--- config.mk ---
export PLATFORM = asap7
export DESIGN_NAME = mem_arbiter_flat
export DESIGN_NICKNAME = d
export VERILOG_FILES = /design/src/rtl/mem_arbiter_if.sv /design/src/rtl/mem_arbiter.sv /design/src/flat_wrapper.sv
export SDC_FILE = /design/constraint.sdc
export NUM_CORES = 1
export LEC_CHECK = 0
export BUFFER_PORTS_ARGS = -buffer_cell BUFx2_ASAP7_75t_R
export CAP_MARGIN = 20
export CORE_MARGIN = 1
export CORE_UTILIZATION = 35
export CORNER = BC
export DETAILED_ROUTE_END_ITERATION = 10
export PLACE_DENSITY = 0.75
export SETUP_SLACK_MARGIN = 50.0
export SYNTH_ARGS = -nofsm -noshare
export SYNTH_HDL_FRONTEND = slang
export SYNTH_SLANG_ARGS = --single-unit
--- constraint.sdc ---
# times in ps, capacitances in fF
create_clock -name clk -period 232 [get_ports clk]
set_clock_uncertainty 5 [all_clocks]
set_input_delay 34.8 -clock clk [delete_from_list [all_inputs] [get_ports clk]]
set_output_delay 34.8 -clock clk [all_outputs]
set_load 2 [all_outputs]
--- src/rtl/mem_arbiter_if.sv ---
// mem_arbiter_if -- client and memory-port bundle for mem_arbiter.
//   Client side : req, we, lock, addr, wdata (packed per client), gnt, rvalid, rdata.
//   Memory side : mem_en, mem_we, mem_addr, mem_di (to memory), mem_do (from memory).
// Modports:
//   slave  -- the arbiter: samples client requests and memory read data,
//             drives grants, read returns and the memory port.
//   master -- the environment: the clients plus the memory behind the port.
interface mem_arbiter_if #(
   parameter int N_CLIENTS  = 2,
   parameter int ADDR_WIDTH = 16,
   parameter int DATA_WIDTH = 32
);
   logic [N_CLIENTS-1:0]            req;
   logic [N_CLIENTS-1:0]            we;
   logic [N_CLIENTS-1:0]            lock;
   logic [N_CLIENTS*ADDR_WIDTH-1:0] addr;
   logic [N_CLIENTS*DATA_WIDTH-1:0] wdata;
   logic [N_CLIENTS-1:0]            gnt;
   logic [N_CLIENTS-1:0]            rvalid;
   logic [DATA_WIDTH-1:0]           rdata;
   logic                            mem_en;
   logic                            mem_we;
   logic [ADDR_WIDTH-1:0]           mem_addr;
   logic [DATA_WIDTH-1:0]           mem_di;
   logic [DATA_WIDTH-1:0]           mem_do;

   modport slave (
      input  req, we, lock, addr, wdata, mem_do,
      output gnt, rvalid, rdata, mem_en, mem_we, mem_addr, mem_di
   );

   modport master (
      output req, we, lock, addr, wdata, mem_do,
      input  gnt, rvalid, rdata, mem_en, mem_we, mem_addr, mem_di
   );
endinterface

--- src/rtl/mem_arbiter.sv ---
// mem_arbiter -- round-robin arbiter sharing one synchronous memory port
// among N_CLIENTS clients, one access per cycle.
// Ports:
//   clk   -- single clock, rising edge
//   reset -- synchronous, active-high
//   bus   -- mem_arbiter_if.slave (client requests/grants, read returns,
//            memory port)
// Timing: accept in cycle t (req&gnt) -> memory command in t+1 -> for reads,
// rvalid/rdata in t+2 (rdata is mem_do passed through on that cycle).
// Optional feature: define ARB_LOCK_EN to compile in burst locking, where a
// locked client keeps priority for up to MAX_BURST consecutive accepts.
module mem_arbiter #(
   parameter int N_CLIENTS  = 2,
   parameter int ADDR_WIDTH = 16,
   parameter int DATA_WIDTH = 32,
   parameter int MAX_BURST  = 4
) (
   input logic          clk,
   input logic          reset,
   mem_arbiter_if.slave bus
);
   localparam int PW = (N_CLIENTS > 1) ? $clog2(N_CLIENTS) : 1;

   logic [PW-1:0]         ptr, ptr_nxt, ptr_inc, sel;
   logic [N_CLIENTS-1:0]  gnt_c, rd_s1, rvalid_q;
   logic                  found, sel_we;
   logic [ADDR_WIDTH-1:0] sel_addr, mem_addr_q;
   logic [DATA_WIDTH-1:0] sel_di, mem_di_q, rdata_q;
   logic                  mem_en_q, mem_we_q;

   // Round-robin pick: first requester at or above ptr, else first below it.
   // NOTE: every combinational output gets a default before any branch so no
   // path leaves it unassigned and no latch is inferred.
   always_comb begin
      gnt_c = '0;
      sel   = '0;
      found = 1'b0;
      for (int j = 0; j < N_CLIENTS; j++) begin
         if (!found && bus.req[j] && j >= int'(ptr)) begin
            gnt_c[j] = 1'b1;
            sel      = PW'(j);
            found    = 1'b1;
         end
      end
      for (int j = 0; j < N_CLIENTS; j++) begin
         if (!found && bus.req[j] && j < int'(ptr)) begin
            gnt_c[j] = 1'b1;
            sel      = PW'(j);
            found    = 1'b1;
         end
      end
      // Nothing is granted (and so nothing accepted) while reset is held.
      if (reset) begin
         gnt_c = '0;
         found = 1'b0;
      end
   end

   // Command fields of the winning client.
   always_comb begin
      sel_we   = 1'b0;
      sel_addr = '0;
      sel_di   = '0;
      for (int j = 0; j < N_CLIENTS; j++) begin
         if (gnt_c[j]) begin
            sel_we   = bus.we[j];
            sel_addr = bus.addr[j*ADDR_WIDTH +: ADDR_WIDTH];
            sel_di   = bus.wdata[j*DATA_WIDTH +: DATA_WIDTH];
         end
      end
   end

   assign ptr_inc = (int'(sel) == N_CLIENTS - 1) ? '0 : sel + PW'(1);

`ifdef ARB_LOCK_EN
   localparam logic [7:0] BURST_MAX = 8'(MAX_BURST);

   logic [7:0] burst_cnt, burst_nxt, burst_inc;
   logic       sel_lock;

   always_comb begin
      sel_lock = 1'b0;
      for (int j = 0; j < N_CLIENTS; j++) begin
         if (gnt_c[j]) sel_lock = bus.lock[j];
      end
   end

   // A nonzero count means the previous cycle was a locked accept by the
   // client ptr is parked on; anything else starts a fresh burst.
   always_comb begin
      ptr_nxt   = ptr;
      burst_nxt = '0;
      burst_inc = (burst_cnt != '0 && sel == ptr) ? burst_cnt + 8'd1 : 8'd1;
      if (found) begin
         if (sel_lock && burst_inc < BURST_MAX) begin
            ptr_nxt   = sel;
            burst_nxt = burst_inc;
         end else begin
            ptr_nxt = ptr_inc;
         end
      end
   end

   always_ff @(posedge clk) begin
      if (reset) burst_cnt <= '0;
      else       burst_cnt <= burst_nxt;
   end
`else
   logic unused_cfg;
   assign unused_cfg = ^{bus.lock, 8'(MAX_BURST)};

   always_comb ptr_nxt = found ? ptr_inc : ptr;
`endif

   // NOTE: state registers use non-blocking assignments so every flop samples
   // the pre-edge values regardless of statement order.
   always_ff @(posedge clk) begin
      if (reset) begin
         ptr        <= '0;
         mem_en_q   <= 1'b0;
         mem_we_q   <= 1'b0;
         mem_addr_q <= '0;
         mem_di_q   <= '0;
         rd_s1      <= '0;
         rvalid_q   <= '0;
         rdata_q    <= '0;
      end else begin
         ptr      <= ptr_nxt;
         mem_en_q <= found;
         mem_we_q <= found & sel_we;
         if (found) begin
            mem_addr_q <= sel_addr;
            mem_di_q   <= sel_di;
         end
         // Read tag follows the command one stage behind; memory answers then.
         rd_s1    <= (found && !sel_we) ? gnt_c : '0;
         rvalid_q <= rd_s1;
         if (|rvalid_q) rdata_q <= bus.mem_do;
      end
   end

   // Outputs are forced to zero combinationally so they read zero during the
   // very first cycle reset is high, before the registers have cleared.
   assign bus.gnt      = gnt_c;
   assign bus.rvalid   = reset ? '0 : rvalid_q;
   assign bus.rdata    = reset ? '0 : ((|rvalid_q) ? bus.mem_do : rdata_q);
   assign bus.mem_en   = reset ? 1'b0 : mem_en_q;
   assign bus.mem_we   = reset ? 1'b0 : mem_we_q;
   assign bus.mem_addr = reset ? '0 : mem_addr_q;
   assign bus.mem_di   = reset ? '0 : mem_di_q;
endmodule

--- src/flat_wrapper.sv ---
// flat-port wrapper written by rule: the top's interface ports become plain ports
module mem_arbiter_flat 
#(
   parameter int N_CLIENTS  = 2,
   parameter int ADDR_WIDTH = 16,
   parameter int DATA_WIDTH = 32,
   parameter int MAX_BURST  = 4
)
  (clk, reset, bus_req, bus_we, bus_lock, bus_addr, bus_wdata, bus_mem_do, bus_gnt, bus_rvalid, bus_rdata, bus_mem_en, bus_mem_we, bus_mem_addr, bus_mem_di);
  mem_arbiter_if #(.N_CLIENTS(N_CLIENTS), .ADDR_WIDTH(ADDR_WIDTH), .DATA_WIDTH(DATA_WIDTH)) bus_i ();
  input logic clk;
  input logic reset;
  input wire logic [$bits(bus_i.req)-1:0] bus_req;
  input wire logic [$bits(bus_i.we)-1:0] bus_we;
  input wire logic [$bits(bus_i.lock)-1:0] bus_lock;
  input wire logic [$bits(bus_i.addr)-1:0] bus_addr;
  input wire logic [$bits(bus_i.wdata)-1:0] bus_wdata;
  input wire logic [$bits(bus_i.mem_do)-1:0] bus_mem_do;
  output wire logic [$bits(bus_i.gnt)-1:0] bus_gnt;
  output wire logic [$bits(bus_i.rvalid)-1:0] bus_rvalid;
  output wire logic [$bits(bus_i.rdata)-1:0] bus_rdata;
  output wire logic [$bits(bus_i.mem_en)-1:0] bus_mem_en;
  output wire logic [$bits(bus_i.mem_we)-1:0] bus_mem_we;
  output wire logic [$bits(bus_i.mem_addr)-1:0] bus_mem_addr;
  output wire logic [$bits(bus_i.mem_di)-1:0] bus_mem_di;
  assign bus_i.req = bus_req;
  assign bus_i.we = bus_we;
  assign bus_i.lock = bus_lock;
  assign bus_i.addr = bus_addr;
  assign bus_i.wdata = bus_wdata;
  assign bus_i.mem_do = bus_mem_do;
  assign bus_gnt = bus_i.gnt;
  assign bus_rvalid = bus_i.rvalid;
  assign bus_rdata = bus_i.rdata;
  assign bus_mem_en = bus_i.mem_en;
  assign bus_mem_we = bus_i.mem_we;
  assign bus_mem_addr = bus_i.mem_addr;
  assign bus_mem_di = bus_i.mem_di;
  mem_arbiter #(.N_CLIENTS(N_CLIENTS), .ADDR_WIDTH(ADDR_WIDTH), .DATA_WIDTH(DATA_WIDTH), .MAX_BURST(MAX_BURST)) u_core (.clk(clk), .reset(reset), .bus(bus_i));
endmodule
# After elaboration in Yosys (flattened, before gate mapping)
# Index checks and enable logic that the tools add are counted.
[classes] n_addsub=1 n_lt_le_gt_ge=2 muxes=22 bitwise_logic=2 n_reduce_logical=10
[ops] cell="$mux W32" count=5
[ops] cell="$mux W16" count=3
[ops] cell="$mux W1" count=12
[ops] cell="$logic_and A1 B1 Y1" count=5
[ops] cell="$mux W2" count=2
[ops] cell="$reduce_or A2 Y1" count=2
[ops] cell="$logic_not A1 Y1" count=3
[ops] cell="$add A1 B1 Y1 const B" count=1
[ops] cell="$and A1 B1 Y1" count=1
[ops] cell="$ge A1 B1 Y1 const A" count=1
[ops] cell="$lt A1 B1 Y1 const A" count=1
[ops] cell="$not A1 Y1" count=1
[word_totals] register_bits=87 inputBits=136 output_inout_bits=86 elab_cells=45

# Logic depth before layout (Yosys ltp)
# Gate-level depths: netlist (run 1).
[logic_depth] word_depth=17 mapped_depth=6 mapped_depth_nobuf=4

# Worst setup path after synthesis (run 1)
# No wires, ideal clock.
[synth_path] path_kind="register to output" startpoint="reg u_core.rvalid_q[1]" endpoint="out bus_rdata[10]" arrival_time_ps=141.2 t_required_ps=192.2 slack_ps=51.0 path_stages_with_launch=5 n_path_buf=2 path_cell_list="DFFHQNx1 AND2x2 BUFx2 BUFx2 OA211x2"
[synth_between] elab_chain_len=3
[synth_lines] item="from (decl)" line="mem_arbiter.sv:25" source="logic [N_CLIENTS-1:0] gnt_c, rd_s1, rvalid_q;"
[synth_lines] item="from (signal assigned)" line="mem_arbiter.sv:137" source="rvalid_q <= rd_s1;"
[synth_lines] item="$reduce_or A2 Y1" line="mem_arbiter.sv:146" source="assign bus.rdata = reset ? '0 : ((|rvalid_q) ? bus.mem_do : rdata_q);"
[synth_lines] item="$mux W32 (2 in series)" line="mem_arbiter.sv:146"
[synth_lines] item="to (decl)" line="flat_wrapper.sv:21" source="output wire logic [$bits(bus_i.rdata)-1:0] bus_rdata;"
# No other way between the ends.

# Final worst setup path (run 1)
[layout_path] startpoint="reg u_core.rvalid_q[0]" endpoint="out bus_rdata[24]"
# Same word-level chain as after synthesis.

==> impl_results.md, run 1 <==
* Total grt overflow at 0
* M3 wire len at 716 um
* Via count of the first global-routing pass at 5082
* Root buffer cell: BUFx4
* Final period util at 96.61%
* Setup Slack @ Placement at 27.24 ps
* Largest net degree at the start of global routing at 50
* Via density at 6.313
* Critical Path, Cell by Cell: AND2x4, BUFx6f, NAND2x1, OA211x2, BUFx2
* Synth Net Count at 491
* Hold Path Class: input port to flip-flop
* CP Launch Type: flip-flop
* Commonest non-fill, non-tap cells in the layout: BUFx2, DFFHQNx1, NOR2x1, OA211x2, NAND2x1
* Worst slew pin tran at 81.58 ps
* Via count at 5050
* Post-route ant nets at 0
* Post-layout worst setup margin at 7.863 ps
* Cells after synthesis at 355
* Final core utilization at 56.11%
* Wirelength per Cell at 1.984 um
* Die height at 14.37 um
* First-pass DRT Iterations at 4
* GRT Resource Usage Total at 9.177%
* Die area at 206.4 um2
* Worst-path clk slew at 20 ps
* M2 wire length at 544 um
* Setup Viol. Count Final at 0
* First-pass GRT wire length at 2.432 mm
* Total clock sinks at 87
* Crit-path max cell delay at 43 ps
* Latest clock arrival within the worst-skew pair at 48 ps
* # IOs at 222
* FILL cells at 660
* GP Congestion at 0.5686
* Max Slew Vio Count at 0
* Hold Fails Final Rpt at 0
* Die Width at 14.37 um
* CP required at 192 ps
* I/O Buffers at 219
* Syn_area_per_cell at 0.1508 um2
* Design Power at 1399 uW
* Inserted Clock Buffers at 9
* H-tree lvl count at 3
* Max frequency at 4462 MHz
* Total placed cells including tap cells at 643
* Sequential share of the synthesized area at 47.40%
* Cell variety after synth at 24
* Outcome: finished clean
* Area growth from synthesis to layout at 56.82%
* Synth Warn # at 1
* Core Box Area at 149.6 um2
* Final #Nets at 841
* Slew HR at 74.51%
* Flops & latches, synth at 87
* CP endpoint kind: output pin
* Minimum clock period after layout at 224.1 ps
* DR iter-0 viols at 181
* Setup CP Type: flip-flop to output pin
* HPWL after DPL at 1.040 mm
* DRC at 0
* Cell Count, Final, Fillers Out at 800
* Crit Path Max Fanout at 15
* Post-Syn Area at 53.52 um2
* M4 Routed Length at 201 um
* WP data arrival at 184 ps
* CTS tree: done
* Commonest non-fill, non-tap cell in the layout: BUFx2
* Worst vdd ir at 6051 uV
* Diodes inserted at 0
* Share of layout cells above drive strength 1 at 63.80%
* Initial Util at 35.78%
* Total routed wirelength at 1.587 mm
* Unrepaired setup endpoints after global routing: true
* Max Root-Sink Buffers at 2
* Slowest-stage cell, CP: DFFHQNx1
* Pleak at 0.04998 uW
* Site Rows at 45
* Reported max-cap violation count at 0
* Pwr dens at 16670 nW/um2
[kinds of logic (layout without fill, tap and decap cells)]
kind of cell	count (synthesis)	in the layout	synth area share, %
simple gates	141	141	23.81
flops	87	87	47.40
compound gates	84	84	22.42
buf+inv	43	398	6.374
[worst max-delay path: cells and delay by family (launching register included)]
kind                   cells  cell delay (ps)
flip-flops                 1               43
buffers and inverters      2               36
AND/OR/NAND/NOR            2               28
AO/OA/AOI/OAI              1               27
[registers in the layout, summed over array words and instances, names as in the netlist]
signal / cells
u_core.mem_addr_q: 16
u_core.rd_s1: 2
u_core.mem_we_q: 1
u_core.rvalid_q: 2
u_core.mem_di_q: 32
u_core.ptr: 1
u_core.rdata_q: 32
u_core.mem_en_q: 1
[layout make-up]
class / count / area, um2 / share of cell area (%)
clock inverter: 4 / 0.3499 / 0.4169
multi-input combinational: 225 / 24.86 / 29.62
sequential: 87 / 25.37 / 30.22
tap: 90 / 2.624 / 3.127
timing repair buffer: 370 / 28.05 / 33.42
inverter: 11 / 0.5978 / 0.7122
timing repair inverter: 1 / 0.05832 / 0.06948
clock buffer: 12 / 2.027 / 2.414
[synth_stat cells]
master / n / share of area [%]
OA211x2: 30 / 6.5
BUFx2: 19 / 2.6
AND4x1: 5 / 0.95
AO211x2: 5 / 2.2
NOR2x1: 86 / 14
BUFx4f: 3 / 0.65
OR3x1: 1 / 0.16
BUFx3: 6 / 0.98
INVx5: 1 / 0.19
BUFx6f: 4 / 1.1
NAND2x1: 31 / 5.1
NAND3x2: 1 / 0.54
AO32x1: 1 / 0.22
NAND2x2: 1 / 0.27
OR4x1: 5 / 0.95
INVx3: 1 / 0.14
OA21x2: 5 / 0.95
AND2x2: 5 / 0.82
AO221x1: 28 / 7.6
AO222x2: 15 / 4.9
AND3x1: 5 / 0.82
OR2x2: 1 / 0.16
INVx1: 9 / 0.74
DFFHQNx1: 87 / 47
[through the flow]
step	TNS, ps	hold slack [ps]	area (um2)
after global routing	-1.228	1.721	83.94
after floorplan	0	24.88	53.52
after global placement	0	26.14	70.41
final	0	4.838	83.94
after CTS	0	0.09821	82.97
after detailed placement	0	26.12	70.41
[report_power, final]
group,leakage [uW],switching (uW),total (uW),internal (uW)
registers,0.0141,26.0,642,616
logic,0.0338,127,300,172
clock network,0.00209,210,457,248
[path summary, 6_finish.rpt]
check | startpoint | endpoint | slack (ps) | cells after the start
min | bus_wdata[34] | u_core.mem_di_q[2] | 5 | 3
min reg2reg | u_core.rd_s1[0] | u_core.rvalid_q[0] | 24 | 1
max reg2reg | u_core.ptr | u_core.mem_di_q[8] | 57 | 7
max | u_core.rvalid_q[0] | bus_rdata[24] | 8 | 5
[routing by layer]
layer,up-vias,global-route usage [%],share of wire [%]
M7,-,0,0
M6,0,0,0
M5,0,4.542,7.8
M4,137,4.930,13
M3,421,17.37,45
M2,2519,18.30,34
M1,1973,-,-
[what timing repair did]
item	CTS	global route
endpoints found under the setup margin	53	38
hold buffers	110	12
endpoints found under the hold margin	67	12
resized for setup	18	4
gates cloned	3	0
pin swaps	7	1
setup buffers	16	0
Power figures use the tool's default switching activity.
==> inputs of run 2 (changes only) <==
Settings changed: PLACE_DENSITY 0.75 to 0.65.
==> impl_results.md, run 2 (same netlist as run 1, synthesis figures left out) <==
* Outcome: finished clean
* Post-layout worst setup margin at 6.308 ps (-1.555 ps)
* CP delay by family, top: flip-flops
* First-pass GRT wire length at 2.334 mm (-4.0%)
* Final #Nets at 835 (-0.71%)
* Design Power at 1290 uW (-7.8%)
* # IOs at 222 (unchanged)
* Critical Path, Cell by Cell: AND2x4, BUFx12f, NAND2x1, OA211x2, BUFx2
* DRC at 0 (unchanged)
* Share of layout cells above drive strength 1 at 63.49% (-0.31 points)
* Core Box Area at 149.6 um2 (unchanged)
* Slowest-stage cell, CP: DFFHQNx1
* Max Slew Vio Count at 0 (unchanged)
* Pwr dens at 15600 nW/um2 (-6.4%)
* Slew HR at 67.40% (-7.1 points)
* Final period util at 97.28% (+0.67 points)
* Die area at 206.4 um2 (unchanged)
* Inserted Clock Buffers at 9 (unchanged)
* DR iter-0 viols at 138 (-24%)
* Area growth from synthesis to layout at 54.48%
* Final core utilization at 55.27% (-0.84 points)
* Pleak at 0.04876 uW (-2.4%)
* I/O Buffers at 219 (unchanged)
* Worst slew pin tran at 104.3 ps (+22.73 ps)
* Reported max-cap violation count at 0 (unchanged)
* Via count at 4878 (-3.4%)
* Commonest non-fill, non-tap cells in the layout: BUFx2, DFFHQNx1, NOR2x1, OA211x2, NAND2x1
* Total placed cells including tap cells at 641 (-0.31%)
* Worst vdd ir at 3634 uV (-40%)
* Max frequency at 4431 MHz (-0.69%)
* Via count of the first global-routing pass at 4929 (-3.0%)
* Total routed wirelength at 1.524 mm (-4.0%)
* Diodes inserted at 0 (unchanged)
* GRT Resource Usage Total at 8.875% (-0.30 points)
* Total grt overflow at 0 (unchanged)
* Die Width at 14.37 um (unchanged)
* Biggest registers after layout: u_core.mem_di_q (32), u_core.rdata_q (32), u_core.mem_addr_q (16)
* Setup Slack @ Placement at 20.67 ps (-6.571 ps)
* Hold Path Class: input port to flip-flop
* H-tree lvl count at 3 (unchanged)
* Total clock sinks at 87 (unchanged)
* CP Launch Type: flip-flop
* Latest clock arrival within the worst-skew pair at 47 ps (about the same)
* Footprint of the multi-input gates at 24.98 um2 (+0.47%)
* Worst-path clk slew at 20 ps (about the same)
* HPWL after DPL at 1.057 mm (+1.6%)
* Die height at 14.37 um (unchanged)
* Setup TNS at 0 ps (unchanged)
* FILL cells at 722 (+9.4%)
* Setup Viol. Count Final at 0 (unchanged)
* Root buffer cell: BUFx4
* Cell Count, Final, Fillers Out at 794 (-0.75%)
* Post-route ant nets at 0 (unchanged)
* Hold Fails Final Rpt at 0 (unchanged)
* Register area at 25.37 um2 (unchanged)
* Unrepaired setup endpoints after global routing: true
* Crit Path Max Fanout at 12 (-3)
* Bufs and invs on worst path at 2 (unchanged)
* Max Root-Sink Buffers at 2 (unchanged)
* Via density at 6.144 (-2.7%)
* CTS tree: done
* Minimum clock period after layout at 225.7 ps (+1.555 ps)
* Commonest non-fill, non-tap cell in the layout: BUFx2
* Wirelength per Cell at 1.919 um (-3.2%)
* First-pass DRT Iterations at 4 (unchanged)
* CP required at 192 ps (about the same)
* Site Rows at 45 (unchanged)
* Crit-path max cell delay at 42 ps (about the same)
* WP data arrival at 186 ps (+2 ps)
* Setup CP Type: flip-flop to output pin
* Largest net degree at the start of global routing at 48 (-4.0%)
* GP Congestion at 0.5585 (-1.8%)
* CP endpoint kind: output pin
* Initial Util at 35.78% (unchanged)
run 2: layout make-up:
| cell class | instances | area share (%) |
|---|---|---|
| clock inverter | 2 | 0.1763 |
| multi-input combinational | 226 | 30.21 |
| tap | 90 | 3.174 |
| timing repair inverter | 1 | 0.07053 |
| inverter | 11 | 0.7230 |
| sequential | 87 | 30.68 |
| timing repair buffer | 363 | 33.12 |
| clock buffer | 14 | 1.852 |
run 2: through the flow:
| stage | cell area (um2) | hold slack [ps] |
|---|---|---|
| after floorplan | 53.52 | 24.88 |
| after global placement | 70.23 | 25.80 |
| after detailed placement | 70.23 | 25.58 |
| after CTS | 81.66 | 0.05997 |
| after global routing | 82.68 | 1.129 |
| final | 82.68 | 4.215 |
run 2: repair_timing:
item / in CTS / in global routing
cloned: 4 / 0
hold buffers: 108 / 10
pin swaps: 7 / 1
endpoints found under the hold margin: 65 / 10
endpoints found under the setup margin: 88 / 84
setup buffers: 12 / 3
resized for setup: 16 / 1
run 2: layer usage:
layer,track usage (%),vias up,wire length [um]
M7,0,-,0
M5,6.168,0,152
M3,16.48,368,684
M2,16.64,2383,515
M6,0,0,0
M4,4.644,163,172
M1,-,1964,-
run 2: final timing paths:
kind                            slack (ps)               endpoint                from  cells past startpoint
worst max-delay path                     6           bus_rdata[0]  u_core.rvalid_q[1]                      5
worst min-delay path                     4     u_core.mem_di_q[2]       bus_wdata[34]                      3
worst max register to register          50  u_core.mem_addr_q[13]          u_core.ptr                      7
worst min register to register          26     u_core.rvalid_q[0]     u_core.rd_s1[0]                      1
run 2: worst reg2reg max path, delay by kind of cell (launching register included):
family / cells / stage delay (ps)
AOI/OAI and AO/OA: 2 / 43
buffers and inverters: 5 / 85
DFF: 1 / 42
run 2: report_power, final:
part           leakage [uW]  switching (uW)  internal [uW]
clock network       0.00127             192            158
logic                0.0334             125            172
registers            0.0141            25.6            617
total                0.0488             343            946
==> inputs of run 3 (changes only) <==
Settings changed: CORE_UTILIZATION 35 to 45, PLACE_DENSITY 0.65 to 0.79.
==> impl_results.md, run 3 (same netlist as run 1, synthesis figures left out) <==
* Latest clock arrival within the worst-skew pair at 47 ps (about the same)
* Slowest-stage cell, CP: DFFHQNx1
* CP required at 192 ps (about the same)
* Hold Fails Final Rpt at 0 (unchanged)
* GRT Resource Usage Total at 10.46% (+1.6 points)
* Combinational Power Share at 21.1% (-1.9 points)
* Hold EP: u_core.rdata_q[7]
* Total clock sinks at 87 (unchanged)
* Initial Util at 45.66% (+9.9 points)
* Setup CP Type: flip-flop to output pin
* Clock Power Share at 32.4% (+5.2 points)
* Post-route ant nets at 0 (unchanged)
* DR iter-0 viols at 130 (-5.8%)
* CTS tree: done
* Commonest non-fill, non-tap cell in the layout: BUFx2
* CP endpoint kind: output pin
* Biggest registers after layout: u_core.mem_di_q (32), u_core.rdata_q (32), u_core.mem_addr_q (16)
* Final period util at 97.07% (-0.21 points)
* CP delay by family, top: flip-flops
* Crit Path Max Fanout at 8 (-4)
* Pint at 1041 uW (+10%)
* WP data arrival at 185 ps (about the same)
* Hold Path Class: input port to flip-flop
* Site Rows at 40 (-11%)
* Hold Path Origin: bus_mem_do[7]
* Total grt overflow at 0 (unchanged)
* Reg2reg end: u_core.mem_addr_q[13]
* Register area at 25.37 um2 (unchanged)
* Max Slew Vio Count at 0 (unchanged)
* Via density at 6.396 (+4.1%)
* H-tree lvl count at 3 (unchanged)
* Unrepaired setup endpoints after global routing: true
* Worst reg2reg path startpoint: u_core.ptr
* Critical Path, Cell by Cell: AND2x4, BUFx4f, NAND2x1, OA211x2, BUFx2
* CP Launch Type: flip-flop
* Pleak at 0.04916 uW (+0.83%)
* I/O Buffers at 219 (unchanged)
* Via count of the first global-routing pass at 4874 (-1.1%)
* Die area at 166.5 um2 (-19%)
* Die height at 12.91 um (-10%)
* GP Congestion at 0.5748 (+2.9%)
* Total placed cells including tap cells at 633 (-1.2%)
* Setup Viol. Count Final at 0 (unchanged)
* Reg2reg setup slack at 55 ps (+5 ps)
* Die Width at 12.91 um (-10%)
* Total routed wirelength at 1.491 mm (-2.2%)
* Reported max-cap violation count at 0 (unchanged)
* Outcome: finished clean
* Max frequency at 4440 MHz (+0.22%)
* Worst slew pin tran at 105.6 ps (+1.258 ps)
* First-pass DRT Iterations at 4 (unchanged)
* Wirelength per Cell at 1.934 um (+0.75%)
* Share of layout cells above drive strength 1 at 62.81% (-0.69 points)
* Flop pwr share at 46.5% (-3.3 points)
* Cell Count, Final, Fillers Out at 771 (-2.9%)
* FILL cells at 519 (-28%)
* HPWL after DPL at 1.044 mm (-1.2%)
* DRC at 0 (unchanged)
* Pwr dens at 16800 nW/um2 (+7.7%)
* Diodes inserted at 0 (unchanged)
* Worst setup path start: u_core.rvalid_q[0]
* First-pass GRT wire length at 2.261 mm (-3.1%)
* Switch share at 24.64% (-2.0 points)
* Max Root-Sink Buffers at 2 (unchanged)
* Core Box Area at 117.2 um2 (-22%)
* Footprint of the multi-input gates at 24.86 um2 (-0.47%)
* Crit-path max cell delay at 42 ps (about the same)
* Design Power at 1382 uW (+7.2%)
* Final #Nets at 823 (-1.4%)
* Worst vdd ir at 8532 uV (+130%)
* Largest net degree at the start of global routing at 40 (-17%)
* Commonest non-fill, non-tap cells in the layout: BUFx2, DFFHQNx1, NOR2x1, OA211x2, NAND2x1
* Hold path depth at 2 (-1)
* R2R depth at 6 (-1)
* Bufs and invs on worst path at 2 (unchanged)
* Inserted Clock Buffers at 9 (unchanged)
* Worst-path clk slew at 18 ps (-2 ps)
* Area growth from synthesis to layout at 53.66%
* Slew HR at 67.01% (-0.39 points)
* Minimum clock period after layout at 225.2 ps (-0.4855 ps)
* Via count at 4931 (+1.1%)
* Sw Pwr at 340.4 uW (-0.85%)
* # IOs at 222 (unchanged)
* Root buffer cell: BUFx4
## run 3: changes by cell type in the layout (fill, tap and decap cells not counted), sizes merged
cell,change
OA211,-1
BUF,-9
INV,-3
## run 3: worst max path at each step
stage          depth (start not counted)       endpoint  slack [ps]
4_1_cts                                5  bus_rdata[25]           8
3_5_place_dp                           5     bus_gnt[1]          26
3_3_place_gp                           5     bus_gnt[1]          29
2_1_floorplan                          4  bus_rdata[10]          51
5_1_grt                                5  bus_rdata[16]        -0.4
6_report                               5  bus_rdata[16]           7
## run 3: power by group through the flow
| stage | Clock, uW | Combinational, uW | Sequential [uW] |
|---|---|---|---|
| floorplan | 0 | 146 | 662 |
| global placement | 0 | 231 | 663 |
| detailed placement | 0 | 234 | 664 |
| CTS | 450 | 278 | 643 |
| global route | 464 | 303 | 645 |
| finish | 448 | 291 | 643 |
## run 3: repair_timing
| action | in CTS | in global routing |
|---|---|---|
| hold buffers | 89 | 19 |
| endpoints found under the hold margin | 46 | 19 |
| endpoints found under the setup margin | 78 | 98 |
| setup buffers | 11 | 3 |
| pin swaps | 7 | 1 |
| cloned | 0 | 1 |
| gates resized for setup | 11 | 6 |
## run 3: cell type report
type	count	area share, %
clock buffers	15	2.783
well taps	80	2.836
inverters	11	0.7445
multi-input cells	225	30.23
flip-flops and latches	87	30.85
repair buffers	353	32.57
## run 3: routing by layer
layer	wire [um]	global-route usage, %	part of all wire [%]	vias to the layer above
M1	-	-	-	1936
M2	489	20.64	33	2459
M4	187	5.411	13	152
M3	691	20.51	46	384
M6	0	0	0	0
M7	0	0	0	-
M5	123	5.093	8.2	0
## run 3: stage by stage
stage / TNS, ps / hold WS (ps) / utilization (%) / setup WS, ps / cell area (um2)
floorplan: 0 / 24.88 / - / 50.96 / 53.52
global placement: 0 / 25.38 / 59.86 / 28.93 / 70.17
global route: -0.4163 / 0.01480 / 70.16 / -0.4163 / 82.25
detailed placement: 0 / 25.23 / 59.86 / 26.28 / 70.17
finish: 0 / 3.063 / 70.16 / 6.793 / 82.25
CTS: 0 / 0.2416 / 68.47 / 8.376 / 80.26
